File: src/rtl/nrs_pkg.sv
// Shared constants, widths and FSM state type for the NB-IoT NRS Gold
// sequence generator.
package nrs_pkg;

  // Gold sequence warm-up length.
  localparam int NC_DEFAULT       = 1600;
  // Maximum downlink bandwidth in resource blocks.
  localparam int NRB_MAX_DL       = 110;
  // Bits skipped after the warm-up, one QPSK symbol per RB below the maximum.
  localparam int M_OFFSET_DEFAULT = 2 * (NRB_MAX_DL - 1);
  // Bits handed to the QPSK mapper per cinit word.
  localparam int OUT_BITS_DEFAULT = 4;

  // Width of each of the two Gold sequence LFSRs.
  localparam int LFSR_W  = 31;
  // Width of the cinit word coming from the cinit generator.
  localparam int CINIT_W = 28;

  typedef enum logic [1:0] {
    ST_IDLE = 2'd0,
    ST_SKIP = 2'd1,
    ST_EMIT = 2'd2
  } gold_state_e;

  // Counter width covering the skip count and the emit bit index.
  // Never returns less than 1, so a zero skip length still has a counter.
  function automatic int cnt_width(input int skip_len, input int out_bits);
    int w;
    w = $clog2(skip_len + 1);
    if ($clog2(out_bits + 1) > w) begin
      w = $clog2(out_bits + 1);
    end
    if (w < 1) begin
      w = 1;
    end
    return w;
  endfunction

endpackage

File: src/rtl/gold_lfsr_pair.sv
// The x1/x2 LFSR pair of the length-31 Gold sequence. Bit 0 of each
// register holds x(n); a step shifts right and feeds x(n+31) into bit 30.
module gold_lfsr_pair
  import nrs_pkg::*;
(
  input  logic              clk,
  input  logic              rst,
  input  logic              load,
  input  logic              step,
  input  logic [LFSR_W-1:0] x2_init,
  output logic              c_bit
);

  logic [LFSR_W-1:0] x1_q;
  logic [LFSR_W-1:0] x1_d;
  logic [LFSR_W-1:0] x2_q;
  logic [LFSR_W-1:0] x2_d;
  logic              x1_fb;
  logic              x2_fb;

  // Feedback taps: x1(n+31) = x1(n+3)^x1(n), x2(n+31) = x2(n+3)^x2(n+2)^x2(n+1)^x2(n).
  assign x1_fb = x1_q[3] ^ x1_q[0];
  assign x2_fb = x2_q[3] ^ x2_q[2] ^ x2_q[1] ^ x2_q[0];

  // Next state: load wins over step; otherwise hold.
  always_comb begin
    x1_d = x1_q;
    x2_d = x2_q;
    if (load) begin
      x1_d = LFSR_W'(1);
      x2_d = x2_init;
    end else if (step) begin
      x1_d = {x1_fb, x1_q[LFSR_W-1:1]};
      x2_d = {x2_fb, x2_q[LFSR_W-1:1]};
    end
  end

  // State registers; reset puts x1 at its fixed seed and clears x2.
  always_ff @(posedge clk or negedge rst) begin
    if (!rst) begin
      x1_q <= LFSR_W'(1);
      x2_q <= '0;
    end else begin
      x1_q <= x1_d;
      x2_q <= x2_d;
    end
  end

  // Current Gold sequence bit c(n).
  assign c_bit = x1_q[0] ^ x2_q[0];

endmodule

File: src/rtl/nrs_gold_seq_gen.sv
// NRS Gold sequence generator: buffers cinit words in a 2-entry FIFO,
// runs the Gold sequence past NC + M_OFFSET bits for each word and
// delivers the next OUT_BITS bits with a one-cycle c_valid pulse.
module nrs_gold_seq_gen
  import nrs_pkg::*;
#(
  parameter int NC       = NC_DEFAULT,
  parameter int M_OFFSET = M_OFFSET_DEFAULT,
  parameter int OUT_BITS = OUT_BITS_DEFAULT
) (
  input  logic                clk,
  input  logic                rst,
  input  logic                cinit_valid,
  input  logic [CINIT_W-1:0]  cinit,
  output logic                cinit_ready,
  output logic [OUT_BITS-1:0] c_bits,
  output logic                c_valid,
  output logic                busy
);

  localparam int SKIP_LEN = NC + M_OFFSET;
  localparam int CNT_W    = cnt_width(SKIP_LEN, OUT_BITS);
  localparam int IDX_W    = (OUT_BITS > 1) ? $clog2(OUT_BITS) : 1;

  // Terminal counts for the two counting states.
  localparam logic [CNT_W-1:0] SKIP_LAST = CNT_W'((SKIP_LEN > 0) ? (SKIP_LEN - 1) : 0);
  localparam logic [CNT_W-1:0] EMIT_LAST = CNT_W'(OUT_BITS - 1);

  // State entered right after a load; a zero skip length goes straight to EMIT.
  localparam gold_state_e FIRST_ST = (SKIP_LEN == 0) ? ST_EMIT : ST_SKIP;

  // ------------------------------------------------------------------
  // Input FIFO
  // ------------------------------------------------------------------
  logic [CINIT_W-1:0] fifo_mem_q [2];
  logic [CINIT_W-1:0] fifo_mem_d [2];
  logic               wr_ptr_q;
  logic               wr_ptr_d;
  logic               rd_ptr_q;
  logic               rd_ptr_d;
  logic [1:0]         count_q;
  logic [1:0]         count_d;
  logic               push;
  logic               pop;

  // ------------------------------------------------------------------
  // Sequencer state
  // ------------------------------------------------------------------
  gold_state_e         state_q;
  gold_state_e         state_d;
  logic [CNT_W-1:0]    cnt_q;
  logic [CNT_W-1:0]    cnt_d;
  logic [OUT_BITS-1:0] shreg_q;
  logic [OUT_BITS-1:0] shreg_d;
  logic [OUT_BITS-1:0] c_bits_q;
  logic [OUT_BITS-1:0] c_bits_d;
  logic                c_valid_q;
  logic                c_valid_d;

  logic                lfsr_load;
  logic                lfsr_step;
  logic                c_bit;
  logic [LFSR_W-1:0]   x2_init;
  logic [IDX_W-1:0]    cap_idx;
  logic [OUT_BITS-1:0] cap_vec;

  // A word is taken whenever there is room; a pop happens only from IDLE.
  assign cinit_ready = (count_q != 2'd2);
  assign push        = cinit_valid && cinit_ready;
  assign pop         = (state_q == ST_IDLE) && (count_q != 2'd0);

  // Head of the FIFO, zero-extended to the LFSR width, seeds x2.
  assign x2_init = {{(LFSR_W - CINIT_W){1'b0}}, fifo_mem_q[rd_ptr_q]};

  // Per-entry write: only the slot under the write pointer takes the new word.
  for (genvar gi = 0; gi < 2; gi++) begin : g_fifo_entry
    assign fifo_mem_d[gi] = (push && (wr_ptr_q == 1'(gi))) ? cinit : fifo_mem_q[gi];

    // FIFO storage register for one entry.
    always_ff @(posedge clk or negedge rst) begin
      if (!rst) begin
        fifo_mem_q[gi] <= '0;
      end else begin
        fifo_mem_q[gi] <= fifo_mem_d[gi];
      end
    end
  end

  // Pointer and occupancy update; push and pop together leave count unchanged.
  always_comb begin
    wr_ptr_d = push ? ~wr_ptr_q : wr_ptr_q;
    rd_ptr_d = pop  ? ~rd_ptr_q : rd_ptr_q;
    count_d  = count_q;
    case ({push, pop})
      2'b10:   count_d = count_q + 2'd1;
      2'b01:   count_d = count_q - 2'd1;
      default: count_d = count_q;
    endcase
  end

  // FIFO pointer and count registers.
  always_ff @(posedge clk or negedge rst) begin
    if (!rst) begin
      wr_ptr_q <= 1'b0;
      rd_ptr_q <= 1'b0;
      count_q  <= 2'd0;
    end else begin
      wr_ptr_q <= wr_ptr_d;
      rd_ptr_q <= rd_ptr_d;
      count_q  <= count_d;
    end
  end

  // ------------------------------------------------------------------
  // Gold sequence LFSRs
  // ------------------------------------------------------------------
  gold_lfsr_pair u_lfsr (
    .clk     (clk),
    .rst     (rst),
    .load    (lfsr_load),
    .step    (lfsr_step),
    .x2_init (x2_init),
    .c_bit   (c_bit)
  );

  // The counter doubles as the output bit index while emitting.
  assign cap_idx = cnt_q[IDX_W-1:0];

  // Capture vector: the shift register with the current c(n) dropped into
  // the slot selected by the bit index.
  for (genvar gi = 0; gi < OUT_BITS; gi++) begin : g_capture
    assign cap_vec[gi] = (cap_idx == IDX_W'(gi)) ? c_bit : shreg_q[gi];
  end

  // Sequencer: load on pop, step through the skip region, then capture
  // OUT_BITS bits and publish them together with a single c_valid pulse.
  always_comb begin
    state_d   = state_q;
    cnt_d     = cnt_q;
    shreg_d   = shreg_q;
    c_bits_d  = c_bits_q;
    c_valid_d = 1'b0;
    lfsr_load = 1'b0;
    lfsr_step = 1'b0;
    case (state_q)
      ST_IDLE: begin
        if (pop) begin
          lfsr_load = 1'b1;
          cnt_d     = '0;
          state_d   = FIRST_ST;
        end
      end
      ST_SKIP: begin
        lfsr_step = 1'b1;
        if (cnt_q == SKIP_LAST) begin
          cnt_d   = '0;
          state_d = ST_EMIT;
        end else begin
          cnt_d = cnt_q + 1'b1;
        end
      end
      ST_EMIT: begin
        lfsr_step = 1'b1;
        shreg_d   = cap_vec;
        if (cnt_q == EMIT_LAST) begin
          c_bits_d  = cap_vec;
          c_valid_d = 1'b1;
          cnt_d     = '0;
          state_d   = ST_IDLE;
        end else begin
          cnt_d = cnt_q + 1'b1;
        end
      end
      default: begin
        state_d = ST_IDLE;
        cnt_d   = '0;
      end
    endcase
  end

  // Sequencer and output registers.
  always_ff @(posedge clk or negedge rst) begin
    if (!rst) begin
      state_q   <= ST_IDLE;
      cnt_q     <= '0;
      shreg_q   <= '0;
      c_bits_q  <= '0;
      c_valid_q <= 1'b0;
    end else begin
      state_q   <= state_d;
      cnt_q     <= cnt_d;
      shreg_q   <= shreg_d;
      c_bits_q  <= c_bits_d;
      c_valid_q <= c_valid_d;
    end
  end

  assign c_bits  = c_bits_q;
  assign c_valid = c_valid_q;
  assign busy    = (state_q != ST_IDLE) || (count_q != 2'd0);

endmodule

File: config.mk
export PLATFORM = asap7
export DESIGN_NAME = nrs_gold_seq_gen
export DESIGN_NICKNAME = d
export VERILOG_FILES = /design/src/rtl/nrs_pkg.sv /design/src/rtl/gold_lfsr_pair.sv /design/src/rtl/nrs_gold_seq_gen.sv
export SDC_FILE = /design/constraint.sdc
export NUM_CORES = 1
export LEC_CHECK = 0
export BUFFER_PORTS_ARGS = -buffer_cell BUFx4_ASAP7_75t_R
export CAP_MARGIN = 20
export CORE_AREA = 1 1 16.1 16.3
export CORNER = BC
export CTS_BUF_LIST = BUFx16f_ASAP7_75t_R
export DETAILED_ROUTE_END_ITERATION = 12
export DIE_AREA = 0 0 17.1 17.3
export HOLD_SLACK_MARGIN = 10.0
export PLACE_DENSITY = 0.72
export SETUP_SLACK_MARGIN = 5.0
export SYNTH_ARGS = -nofsm -noshare
export SYNTH_HDL_FRONTEND = slang
export SYNTH_SLANG_ARGS = --single-unit
File: constraint.sdc
# times in ps, capacitances in fF
create_clock -name clk -period 240 [get_ports clk]
set_input_delay 12 -clock clk [delete_from_list [all_inputs] [get_ports clk]]
set_output_delay 12 -clock clk [all_outputs]
set_load 2 [all_outputs]
Yosys cells after proc, flatten, opt, wreduce, memory -nomap -nowiden

Index checks and enable logic that the tools add are counted.

Input port bits: 31
Word-level logic and storage cells: 76
Register bits after elaboration: 144
Output and inout port bits: 7

Reduce and logical (&&, ||, !) cells: 14
Add/subtract/negate cells: 3
Bitwise operators: 8
Order comparisons: 1
Multiplexer cells: 25
Eq/ne operators: 13

Operators with widths:

| operator                                                         | number |
|---|---|
| 31-bit 2-to-1 mux                                                | 4 |
| 28-bit 2-to-1 mux                                                | 3 |
| 11-bit 2-to-1 mux                                                | 3 |
| 11-bit one-hot mux with 3 select lines                           | 1 |
| 11-bit by 1-bit adder with 11-bit output, second input constant  | 1 |
| 11-bit == test, second input constant                            | 1 |
| 11-bit by 2-bit == test with 1-bit output, second input constant | 1 |
| 1-bit 2-to-1 mux                                                 | 9 |
| 2-bit == test, second input constant                             | 4 |
| 2-bit != test, second input constant                             | 4 |
| 2-bit nonzero test                                               | 4 |
| 2-bit by 1-bit == test with 1-bit output, second input constant  | 3 |
| 2-bit 2-to-1 mux                                                 | 3 |
| 2-bit one-hot mux with 3 select lines                            | 1 |
| 1-bit bitwise XOR                                                | 5 |
| 1-bit logical AND                                                | 4 |
| 2-bit zero test                                                  | 2 |
| 2-bit one-hot mux with 2 select lines                            | 1 |
| 3-bit AND reduction                                              | 1 |
| 2-bit by 1-bit adder with 2-bit output, second input constant    | 1 |
| 2-bit >= comparator, second input constant                       | 1 |
| 1-bit inverter                                                   | 2 |
| 1-bit inverter with 2-bit output                                 | 1 |
| 2-bit AND reduction                                              | 1 |
| other kinds (3)                                                  | 3 |

Depth between registers and ports, before layout

Gate-level depths: netlist (run 1).

Depth in word-level cells: 5
Mapped depth: 7
Gate-level depth less buffers: 4

Cells and area by module

A second synthesis (run 1) with hierarchy kept.

Cell total of the unflattened synthesis: 706
Area total of the unflattened synthesis: 104.830 um^2

By module, submodules not included:

| module           | sequential area each (um^2) | instances | cells an instance | area each (um^2) |
|---|---|---|---|---|
| nrs_gold_seq_gen | 30.705                      | 1         | 412               | 60.434 |
| gold_lfsr_pair   | 23.503                      | 1         | 294               | 44.396 |

Least setup slack after synthesis (run 1)

Ideal clock, no wire load.

Path kind: flip-flop to flip-flop
From: reg cnt_q[0]
To: reg cnt_q[10]
Setup time: 14.7 ps
Path buffers: 1
Data arrival time: 171.9 ps
Setup slack: 53.4 ps
Stages on the path, launching flop included: 6
Clock period less this slack: 186.6 ps
Required time: 225.3 ps
Path through: DFFASRHQNx1 -> BUFx2 -> OR4x1 -> OR4x1 -> XOR2x2 -> OA21x2

Cells in the longest elaborated chain, start to end: 3
Elaborated cells between the ends (all ways): 6
Those cells by class: add/sub: 1; eq/ne: 2; mux: 3

Ends and longest elaborated chain:

| what                                                                   | line                                             | source |
|---|---|---|
| start, declared                                                        | nrs_gold_seq_gen.sv:51                           | `logic [CNT_W-1:0] cnt_q;` |
| start signal, assigned                                                 | nrs_gold_seq_gen.sv:191                          | `cnt_q <= cnt_d;` |
| 11-bit by 1-bit adder with 11-bit output, or another cell as far along | nrs_gold_seq_gen.sv:159, nrs_gold_seq_gen.sv:171 |  |
| 11-bit 2-to-1 mux (on tied branches)                                   | nrs_gold_seq_gen.sv:165, nrs_gold_seq_gen.sv:155 |  |
| 11-bit one-hot mux with 3 select lines (*)                             | nrs_gold_seq_gen.sv:145                          | `case (state_q)` |

Mark *: on every way between the ends. The rest lies on a longest branch, timed or not.
A chain may end at the register's enable or synchronous reset.

Worst setup path in the final report (run 1)

From: reg state_q[1]
To: out busy

Cells in the longest elaborated chain, start to end: 2

Ends and longest elaborated chain:

| what                   | line                    | source |
|---|---|---|
| start, declared        | nrs_gold_seq_gen.sv:49  | `gold_state_e state_q;` |
| start signal, assigned | nrs_gold_seq_gen.sv:190 | `state_q <= state_d;` |
| 2-bit nonzero test     | nrs_gold_seq_gen.sv:200 | `assign busy = (state_q != ST_IDLE) \|\| (count_q != 2'd0);` |
| 1-bit logical OR       | nrs_gold_seq_gen.sv:200 |  |
| end, declared          | nrs_gold_seq_gen.sv:18  | `output logic busy` |

Every way passes these cells.

==> out/results.tsv, run 1 <==
metric	value	unit
status	complete, no violations	
Critical Path Start Type	flop	
Hold EP	count_q[0]	
top-count cell post-synth	DFFASRHQNx1	
worst skew pair latency	47	ps
drt pass-1 iters	4	
die height	17.30	um
register area	54.59	um^2
CP max stage cell	DFFASRHQNx1	
Synth Cell Area	97.98	um^2
post-synthesis sequential area ratio	55.71	%
worst path required time	228	ps
GR Overflow Total	0	
total CTS buffers	17	
Antenna Violating Nets Remaining	0	
hold slack final	12.08	ps
routed wl M4	136	um
Tcrit/Tclk final	91.54	%
Reg-to-Reg Start	state_q[1]	
Starting Density	43.01	%
Ys Warns	1	
Core Region	227.8	um^2
count of different cell masters after synthesis	34	
initial DRC count	219	
PD cells	34570	mW/mm^2
IO Port Bufs	37	
WL M2	636	um
gr usage total	7.247	%
slew margin rel.	54.24	%
largest net degree at the start of global routing	46	
first-pass GRT wire length	2.877	mm
crit path buf inv count	3	
I/O pin count	38	
CP top delay family	flip-flops	
Worst-Margin Slew	146.4	ps
Vias	6516	
routed wl M3	857	um
die area	295.8	um^2
leak pwr	57.12	nW
Placement Cell Area	110.0	um^2
Routed WL per cell	1.631	um
f_max	4.552	GHz
maxcap violations	0	
#FFs+latches synth	144	
row count	56	
cell depth of the worst flop-to-flop path	5	
half-perimeter wire length after placement	1.031	mm
clk slew on worst S/H paths	9	ps
Main synth FF type	DFFASRHQNx1	
Final Cell Area	125.3	um^2
critical path endpoint category	primary output	
antenna fix cells	0	
gpl congestion	0.5291	
drt drc	0	
post-synth top area share	55.71	%
Final setup viols	0	
top post-synthesis cells by area	DFFASRHQNx1, AO21x1, NOR2x1	
Hold Path Depth	4	
CP max stage delay	64	ps
Worst Min Path Start	cinit_valid	
setup_tns	0	ps
CTS Buffer Depth	2	
Via-to-Cell Ratio	6.382	
H-tree levels	4	
synthesis-to-finish area growth	27.89	%
Critical path origin	state_q[1]	
DRT Wirelength	1.665	mm
Mapped Avg Cell Area	0.1636	um^2
Cells after Synth	599	
fillcell total	1083	
Worst VDD drop	12.31	mV
vias in the first global route	6254	
multi-input logic area	36.06	um^2
# nets final	928	
Min-Delay Path Class	primary input to flop	
reg2reg end	u_lfsr.x1_q[14]	
area leader, netlist	DFFASRHQNx1	
CP Cell Sequence	AND4x2 > BUFx3 > INVx1 > BUFx4	
Crit path arrival time	208	ps
Pins Over Slew Limit	0	
RSZ-0062 raised after global routing	no	
Clock Skew	5.736	ps
post-synthesis async set-or-reset flop share	100.0	%
chip width	17.10	um
final hold viol count	0	
share of post-route cells with drive strength above 1	30.69	%
Setup Crit Path Kind	flop to primary output	
Final min period	219.7	ps
commonest cells in the netlist	DFFASRHQNx1, INVx1, AO21x1	
CTS tree	built	
R2R Setup Slk	28	ps
CP max FO	13	
Root Driver	BUFx16f	
clk sink count	144	
## cells by family (layout without fill, tap and decap cells)
kind of cell / Yosys count / count (layout) / share of synthesized area, %
other: 1 / 144 / 0.04464
flip-flops: 144 / 144 / 55.71
AO/OA/AOI/OAI: 189 / 189 / 22.41
AND/OR/NAND/NOR: 134 / 134 / 12.57
XOR/XNOR: 11 / 11 / 1.801
buffers and inverters: 120 / 287 / 7.455
## tightest hold or removal path, cell delays in order
cell and delay (ps):
BUFx2 10, BUFx4 19, AND3x1 12, AO221x1 15
## metrics by stage
| stage | setup WS [ps] | util (%) | cells | power (mW) |
|---|---|---|---|---|
| 6_report | 20.30 | 55.01 | 1021 | 4.332 |
| 5_1_grt | 11.90 | 55.01 | 1021 | 4.475 |
| 4_1_cts | 11.39 | 55.00 | 1021 | 4.337 |
| 3_5_place_dp | 37.18 | 48.30 | 871 | 3.085 |
| 3_3_place_gp | 39.30 | 48.30 | 871 | 3.067 |
| 2_1_floorplan | 53.35 | - | 742 | 2.929 |
## worst max path at each step
stage,endpoint,slack (ps),depth (start not counted)
3_3_place_gp,cnt_q[3],39,4
5_1_grt,busy,12,4
2_1_floorplan,cnt_q[10],53,5
4_1_cts,busy,11,4
3_5_place_dp,cnt_q[3],37,4
6_report,busy,20,4
## state kept, by name, indices dropped and copies added (netlist names), 2 cells and up
| register | count |
|---|---|
| cnt_q | 11 |
| u_lfsr.x1_q | 31 |
| u_lfsr.x2_q | 31 |
| c_bits | 4 |
| fifo_mem_q | 56 |
| state_q | 2 |
| count_q | 2 |
| shreg_q | 4 |
## power breakdown
part	leakage, nW	switching [mW]	internal, mW	total [mW]
combinational	34.7	0.714	0.790	1.50
clock	6.36	0.430	0.677	1.11
sequential	16.1	0.323	1.40	1.72
## what timing repair did
item                                   in CTS  in global routing
endpoints found under the hold margin     105                  0
hold buffers                              119                  0
setup endpoints to repair                   0                  1
resized for setup                           0                  1
setup buffers                               0                  0
## cell usage in the layout (no fill, tap or decap), drive strengths merged
| cell | instances |
|---|---|
| AOI22 | 1 |
| AND5 | 2 |
| AND3 | 8 |
| XNOR2 | 7 |
| XOR2 | 4 |
| AND4 | 5 |
| BUF | 199 |
| OAI22 | 34 |
| NAND2 | 42 |
| INV | 88 |
| OAI21 | 9 |
| OR4 | 4 |
| NOR3 | 1 |
| AND2 | 1 |
| OR3 | 5 |
| NOR2 | 62 |
| DFFASRHQN | 144 |
| OA211 | 37 |
| AO221 | 29 |
| AO21 | 62 |
| OR2 | 3 |
| TIEHI | 144 |
| AO32 | 1 |
| AOI21 | 6 |
| OA21 | 10 |
| OR5 | 1 |
## final cells by class
cell class / instances / area share (%)
Tie cell: 144 / 5.027
Clock inverter: 14 / 0.9076
Tap cell: 112 / 2.606
Clock buffer: 17 / 4.352
Multi-Input combinational cell: 334 / 28.78
Inverter: 74 / 2.595
Sequential cell: 144 / 43.57
Timing Repair Buffer: 182 / 12.17
## routing by layer
metal / vias to the layer above / GRT usage (%) / share of wire [%]
M1: 2500 / - / -
M2: 3671 / 16.62 / 38
M3: 310 / 14.88 / 51
M4: 35 / 1.862 / 8.2
M5: 0 / 2.141 / 2.1
M6: 0 / 0 / 0
M7: - / 0 / 0
Note: power is estimated with default switching activity, not from simulation.
==> run 2, diff against run 1 <==
Clock period 240 ps to 270 ps, I/O delays scaled along.
==> out/results.tsv, run 2 (synthesis gave the netlist of run 1 again) <==
metric	value	unit	change
dpl ws	54.88	ps	+17.70 ps
Sw Pwr	1.318	mW	-10%
gpl congestion	0.5073		-4.1%
drt drc	0		unchanged
Vias	6413		-1.6%
clk slew on worst S/H paths	10	ps	about the same
R2R Setup Slk	52	ps	+24 ps
Final Cell Area	125.1	um^2	-0.15%
CP max FO	18		+5
Reg-to-Reg Start	state_q[1]		
half-perimeter wire length after placement	1.005	mm	-2.5%
setup_tns	0	ps	unchanged
hold buffers post-CTS	117		-1.7%
placed cells	862		-1.0%
Critical Path Start Type	flop		
critical path endpoint category	primary output		
largest registers	fifo_mem_q (56), u_lfsr.x1_q (31), u_lfsr.x2_q (31)		
Worst-Margin Slew	116.9	ps	-29.57 ps
Seq pwr share	40.1	%	+0.4 points
total CTS buffers	17		unchanged
f_max	4.465	GHz	
CTS Buffer Depth	2		unchanged
share of post-route cells with drive strength above 1	29.92	%	-0.77 points
Final min period	224.0	ps	
cell depth of the worst flop-to-flop path	6		+1
Clock power frac	26.1	%	+0.5 points
Min-Delay Path Class	primary input to async pin		
vias in the first global route	6047		-3.3%
routed wl M3	824	um	-3.9%
RSZ-0062 raised after global routing	no		
Tot Pwr	3.852	mW	-11%
hold slack final	10.24	ps	-1.842 ps
initial DRC count	165		-25%
CP max stage cell	DFFASRHQNx1		
final setup margin	46.02	ps	+25.72 ps
Setup Crit Path Kind	flop to primary output		
fillcell total	1048		-3.2%
largest register by flop count	fifo_mem_q		
I/O pin count	38		unchanged
chip width	17.10	um	unchanged
synthesis-to-finish area growth	27.69	%	
Placement Cell Area	109.2	um^2	-0.77%
routed wl M4	140	um	+2.9%
Gates resized, CTS repair	0		unchanged
max FFs per register	56		unchanged
reg2reg end	u_lfsr.x2_q[0]		
IO Port Bufs	37		unchanged
Pins Over Slew Limit	0		unchanged
setup bufs post-CTS	0		unchanged
Clock Skew	7.568	ps	+1.831 ps
# nets final	917		-1.2%
worst skew pair latency	49	ps	+2 ps
die area	295.8	um^2	unchanged
Root Driver	BUFx16f		
status	complete, no violations		
antenna fix cells	0		unchanged
Worst VDD drop	10.34	mV	-16%
die height	17.30	um	unchanged
PD cells	30790	mW/mm^2	-11%
Comb power frac	33.8	%	-0.9 points
final hold viol count	0		unchanged
GR Overflow Total	0		unchanged
switch share	34.22	%	+0.36 points
final core utilization	54.92	%	-0.083 points
Routed WL per cell	1.622	um	-0.53%
clk sink count	144		unchanged
most frequent cells in the layout	DFFASRHQNx1, TIEHIx1, BUFx2		
Via-to-Cell Ratio	6.343		-0.61%
worst path required time	257	ps	+28 ps
drt pass-1 iters	6		+2
Final setup viols	0		unchanged
CP max stage delay	64	ps	about the same
maxcap violations	0		unchanged
DRT Wirelength	1.640	mm	-1.5%
gr usage total	7.082	%	-0.17 points
largest net degree at the start of global routing	57		+24%
leak pwr	56.50	nW	-1.1%
CTS tree	built		
Core Region	227.8	um^2	unchanged
H-tree levels	4		unchanged
Crit path arrival time	210	ps	+3 ps
slew margin rel.	63.48	%	+9.2 points
CP Cell Sequence	AND4x1 > INVx1 > BUFx4		
Starting Density	43.01	%	unchanged
crit path buf inv count	2		-1
Tcrit/Tclk final	82.96	%	
WL M2	644	um	+1.3%
CP top delay family	flip-flops		
Antenna Violating Nets Remaining	0		unchanged
P_int	2.534	mW	-12%
first-pass GRT wire length	2.823	mm	-1.9%
row count	56		unchanged
Finished Layout Cells	1011		-0.98%
==> run 2: cell count changes in the layout (fill, tap and decap cells not counted), sizes merged <==
cell	previous run	this run
BUF	199	188
CKINVDC	0	3
INV	88	86
==> run 2: power groups by stage <==
stage	registers [mW]	clock network, mW	logic [mW]
3_5_place_dp	1.55	0	1.17
5_1_grt	1.57	1.04	1.37
3_3_place_gp	1.56	0	1.15
4_1_cts	1.55	1.01	1.29
6_report	1.55	1.01	1.30
2_1_floorplan	1.49	0	1.11
==> run 2: how the worst max path moves through the flow <==
stage / start / endpoint / slack, ps / depth (start not counted)
detailed placement: state_q[1] / u_lfsr.x2_q[17] / 55 / 6
global route: state_q[1] / busy / 37 / 3
floorplan: cnt_q[0] / cnt_q[10] / 83 / 5
finish: state_q[1] / busy / 46 / 3
global placement: state_q[1] / u_lfsr.x2_q[23] / 57 / 6
CTS: state_q[1] / busy / 44 / 3
==> run 2: layout make-up <==
class / instances / area (um^2) / share of cell area [%]
clock buffers: 17 / 5.453 / 4.358
tie cells: 144 / 6.299 / 5.034
inverters: 74 / 3.251 / 2.599
clock inverters: 15 / 1.954 / 1.562
well taps: 112 / 3.266 / 2.610
repair buffers: 171 / 14.26 / 11.40
flip-flops and latches: 144 / 54.59 / 43.63
multi-input cells: 334 / 36.04 / 28.81
==> run 2: worst reg2reg max path, stage by stage, from the launching register on <==
cell and delay [ps]:
DFFASRHQNx1 64, NAND2x2 26, AOI21x1 12, BUFx3 31, NOR2x1 18, BUFx3 26
AO221x1 24
==> run 2: routing by layer <==
metal  GRT usage, %  share of wire [%]
M3            14.19                 50
M5            1.895                2.0
M4            2.318                8.5
M2            16.38                 39
M7                0                  0
M6                0                  0
==> run 3, diff against run 2 <==
Settings changed: PLACE_DENSITY 0.72 to 0.74.
Clock period 270 ps to 180 ps, I/O delays scaled along.
==> out/results.tsv, run 3 (synthesis gave the netlist of run 1 again) <==
metric	value	unit	change
row count	56		unchanged
Critical Path Start Type	flop		
Worst VDD drop	18.08	mV	+75%
GR Overflow Total	0		unchanged
Min-Delay Path Class	primary input to flop		
final setup margin	-2.285	ps	-48.30 ps
CP Cell Sequence	BUFx3 > AND4x2 > BUFx6f > OR4x2 > XOR2x2 > OA21x2		
share of post-route cells with drive strength above 1	34.43	%	+4.5 points
Vias	6838		+6.6%
antenna fix cells	0		unchanged
clk sink count	144		unchanged
most frequent cells in the layout	DFFASRHQNx1, TIEHIx1, BUFx2		
# nets final	956		+4.3%
Critical path origin	count_q[0]		
reg2reg end	cnt_q[3]		
cell depth of the worst flop-to-flop path	6		unchanged
Via-to-Cell Ratio	6.512		+2.7%
H-tree levels	4		unchanged
Core Region	227.8	um^2	unchanged
Final setup viols	3		+3
Clock Skew	8.133	ps	+0.5649 ps
Setup Crit Path Kind	flop to flop		
first-pass GRT wire length	2.937	mm	+4.0%
worst setup path end	cnt_q[3]		
worst path required time	213	ps	-44 ps
CP max stage cell	DFFASRHQNx1		
synthesis-to-finish area growth	36.37	%	
die area	295.8	um^2	unchanged
status	complete, but fails checks		
RSZ-0062 raised after global routing	yes		
Reg-to-Reg Start	count_q[0]		
CTS tree	built		
final hold viol count	0		unchanged
clk slew on worst S/H paths	11	ps	+2 ps
gr usage total	7.477	%	+0.40 points
Tcrit/Tclk final	101.3	%	
largest net degree at the start of global routing	58		+1.8%
total CTS buffers	17		unchanged
critical path endpoint category	flop		
hold slack final	14.26	ps	+4.022 ps
Pins Over Slew Limit	0		unchanged
CP max stage delay	45	ps	-19 ps
violated checks	setup timing		
dpl ws	3.404	ps	-51.47 ps
largest register by flop count	fifo_mem_q		
PD cells	45730	mW/mm^2	+49%
Worst-Margin Slew	135.7	ps	+18.82 ps
Tot Pwr	6.110	mW	+59%
worst skew pair latency	50	ps	about the same
maxcap violations	0		unchanged
f_max	5.486	GHz	
gpl congestion	0.5252		+3.5%
vias in the first global route	6250		+3.4%
R2R Setup Slk	-2	ps	-55 ps
WL M2	660	um	+2.5%
Antenna Violating Nets Remaining	0		unchanged
I/O pin count	38		unchanged
CP max FO	5		-13
IO Port Bufs	37		unchanged
largest registers	fifo_mem_q (56), u_lfsr.x1_q (31), u_lfsr.x2_q (31)		
chip width	17.10	um	unchanged
Routed WL per cell	1.765	um	+8.8%
routed wl M3	960	um	+17%
initial DRC count	193		+17%
die height	17.30	um	unchanged
Root Driver	BUFx16f		
drt drc	0		unchanged
slew margin rel.	57.59	%	-5.9 points
Starting Density	43.01	%	unchanged
Final min period	182.3	ps	
setup_tns	-3.889	ps	-3.889 ps
leak pwr	66.71	nW	+18%
DRT Wirelength	1.853	mm	+13%
half-perimeter wire length after placement	1.073	mm	+6.8%
CTS Buffer Depth	2		unchanged
routed wl M4	200	um	+43%
drt pass-1 iters	4		-2
max FFs per register	56		unchanged
Crit path arrival time	215	ps	+4 ps
## run 3: worst min-delay path by stage
stage,start,depth (start not counted),slack [ps],end
CTS,cinit[23],5,10,fifo_mem_q[51]
global placement,rst,1,23,cnt_q[8]
detailed placement,rst,1,24,cnt_q[9]
global route,cinit[23],5,13,fifo_mem_q[51]
floorplan,rst,0,-17,u_lfsr.x1_q[0]
finish,cinit[16],5,14,fifo_mem_q[16]
## run 3: cell type report
cell class / count / area (um^2)
multi-input cells: 334 / 36.84
repair buffers: 210 / 20.53
well taps: 112 / 3.266
clock buffers: 17 / 5.453
flip-flops and latches: 144 / 54.59
tie cells: 144 / 6.299
fillers: 973 / 94.19
inverters: 74 / 3.281
clock inverters: 15 / 3.353
## run 3: routing by layer
layer	track usage (%)	share of wire (%)	vias to the layer above
M4	2.305	11	27
M3	15.36	52	411
M5	1.963	1.7	0
M7	0	0	-
M2	16.98	36	3843
M6	0	0	0
M1	-	-	2557
## run 3: repair_timing
action	4_1_cts	5_1_grt
setup buffers	8	13
setup endpoints to repair	21	128
hold buffers	94	0
gates cloned	2	11
resized for setup	14	55
pin swaps	8	19
hold endpoints to repair	98	0
## run 3: worst max-delay path, delay by kind of cell, from the launching register on
family | cells | cell delay, ps
flip-flops | 1 | 45
AND/OR/NAND/NOR | 2 | 47
buffers and inverters | 2 | 31
XOR/XNOR | 1 | 26
AO/OA/AOI/OAI | 1 | 15
## run 3: report_power, final
| part | internal, mW | switching (mW) |
|---|---|---|
| Sequential | 1.86 | 0.405 |
| Clock | 0.935 | 0.661 |
| Combinational | 1.19 | 1.06 |
## run 3: metrics by stage
stage | cell area (um^2) | std cells | utilization [%]
final | 133.6 | 1050 | 58.65
after global routing | 133.6 | 1050 | 58.65
after CTS | 129.2 | 1027 | 56.73
after global placement | 112.2 | 892 | 49.26
after detailed placement | 112.2 | 892 | 49.26
after floorplan | 104.3 | 742 | -
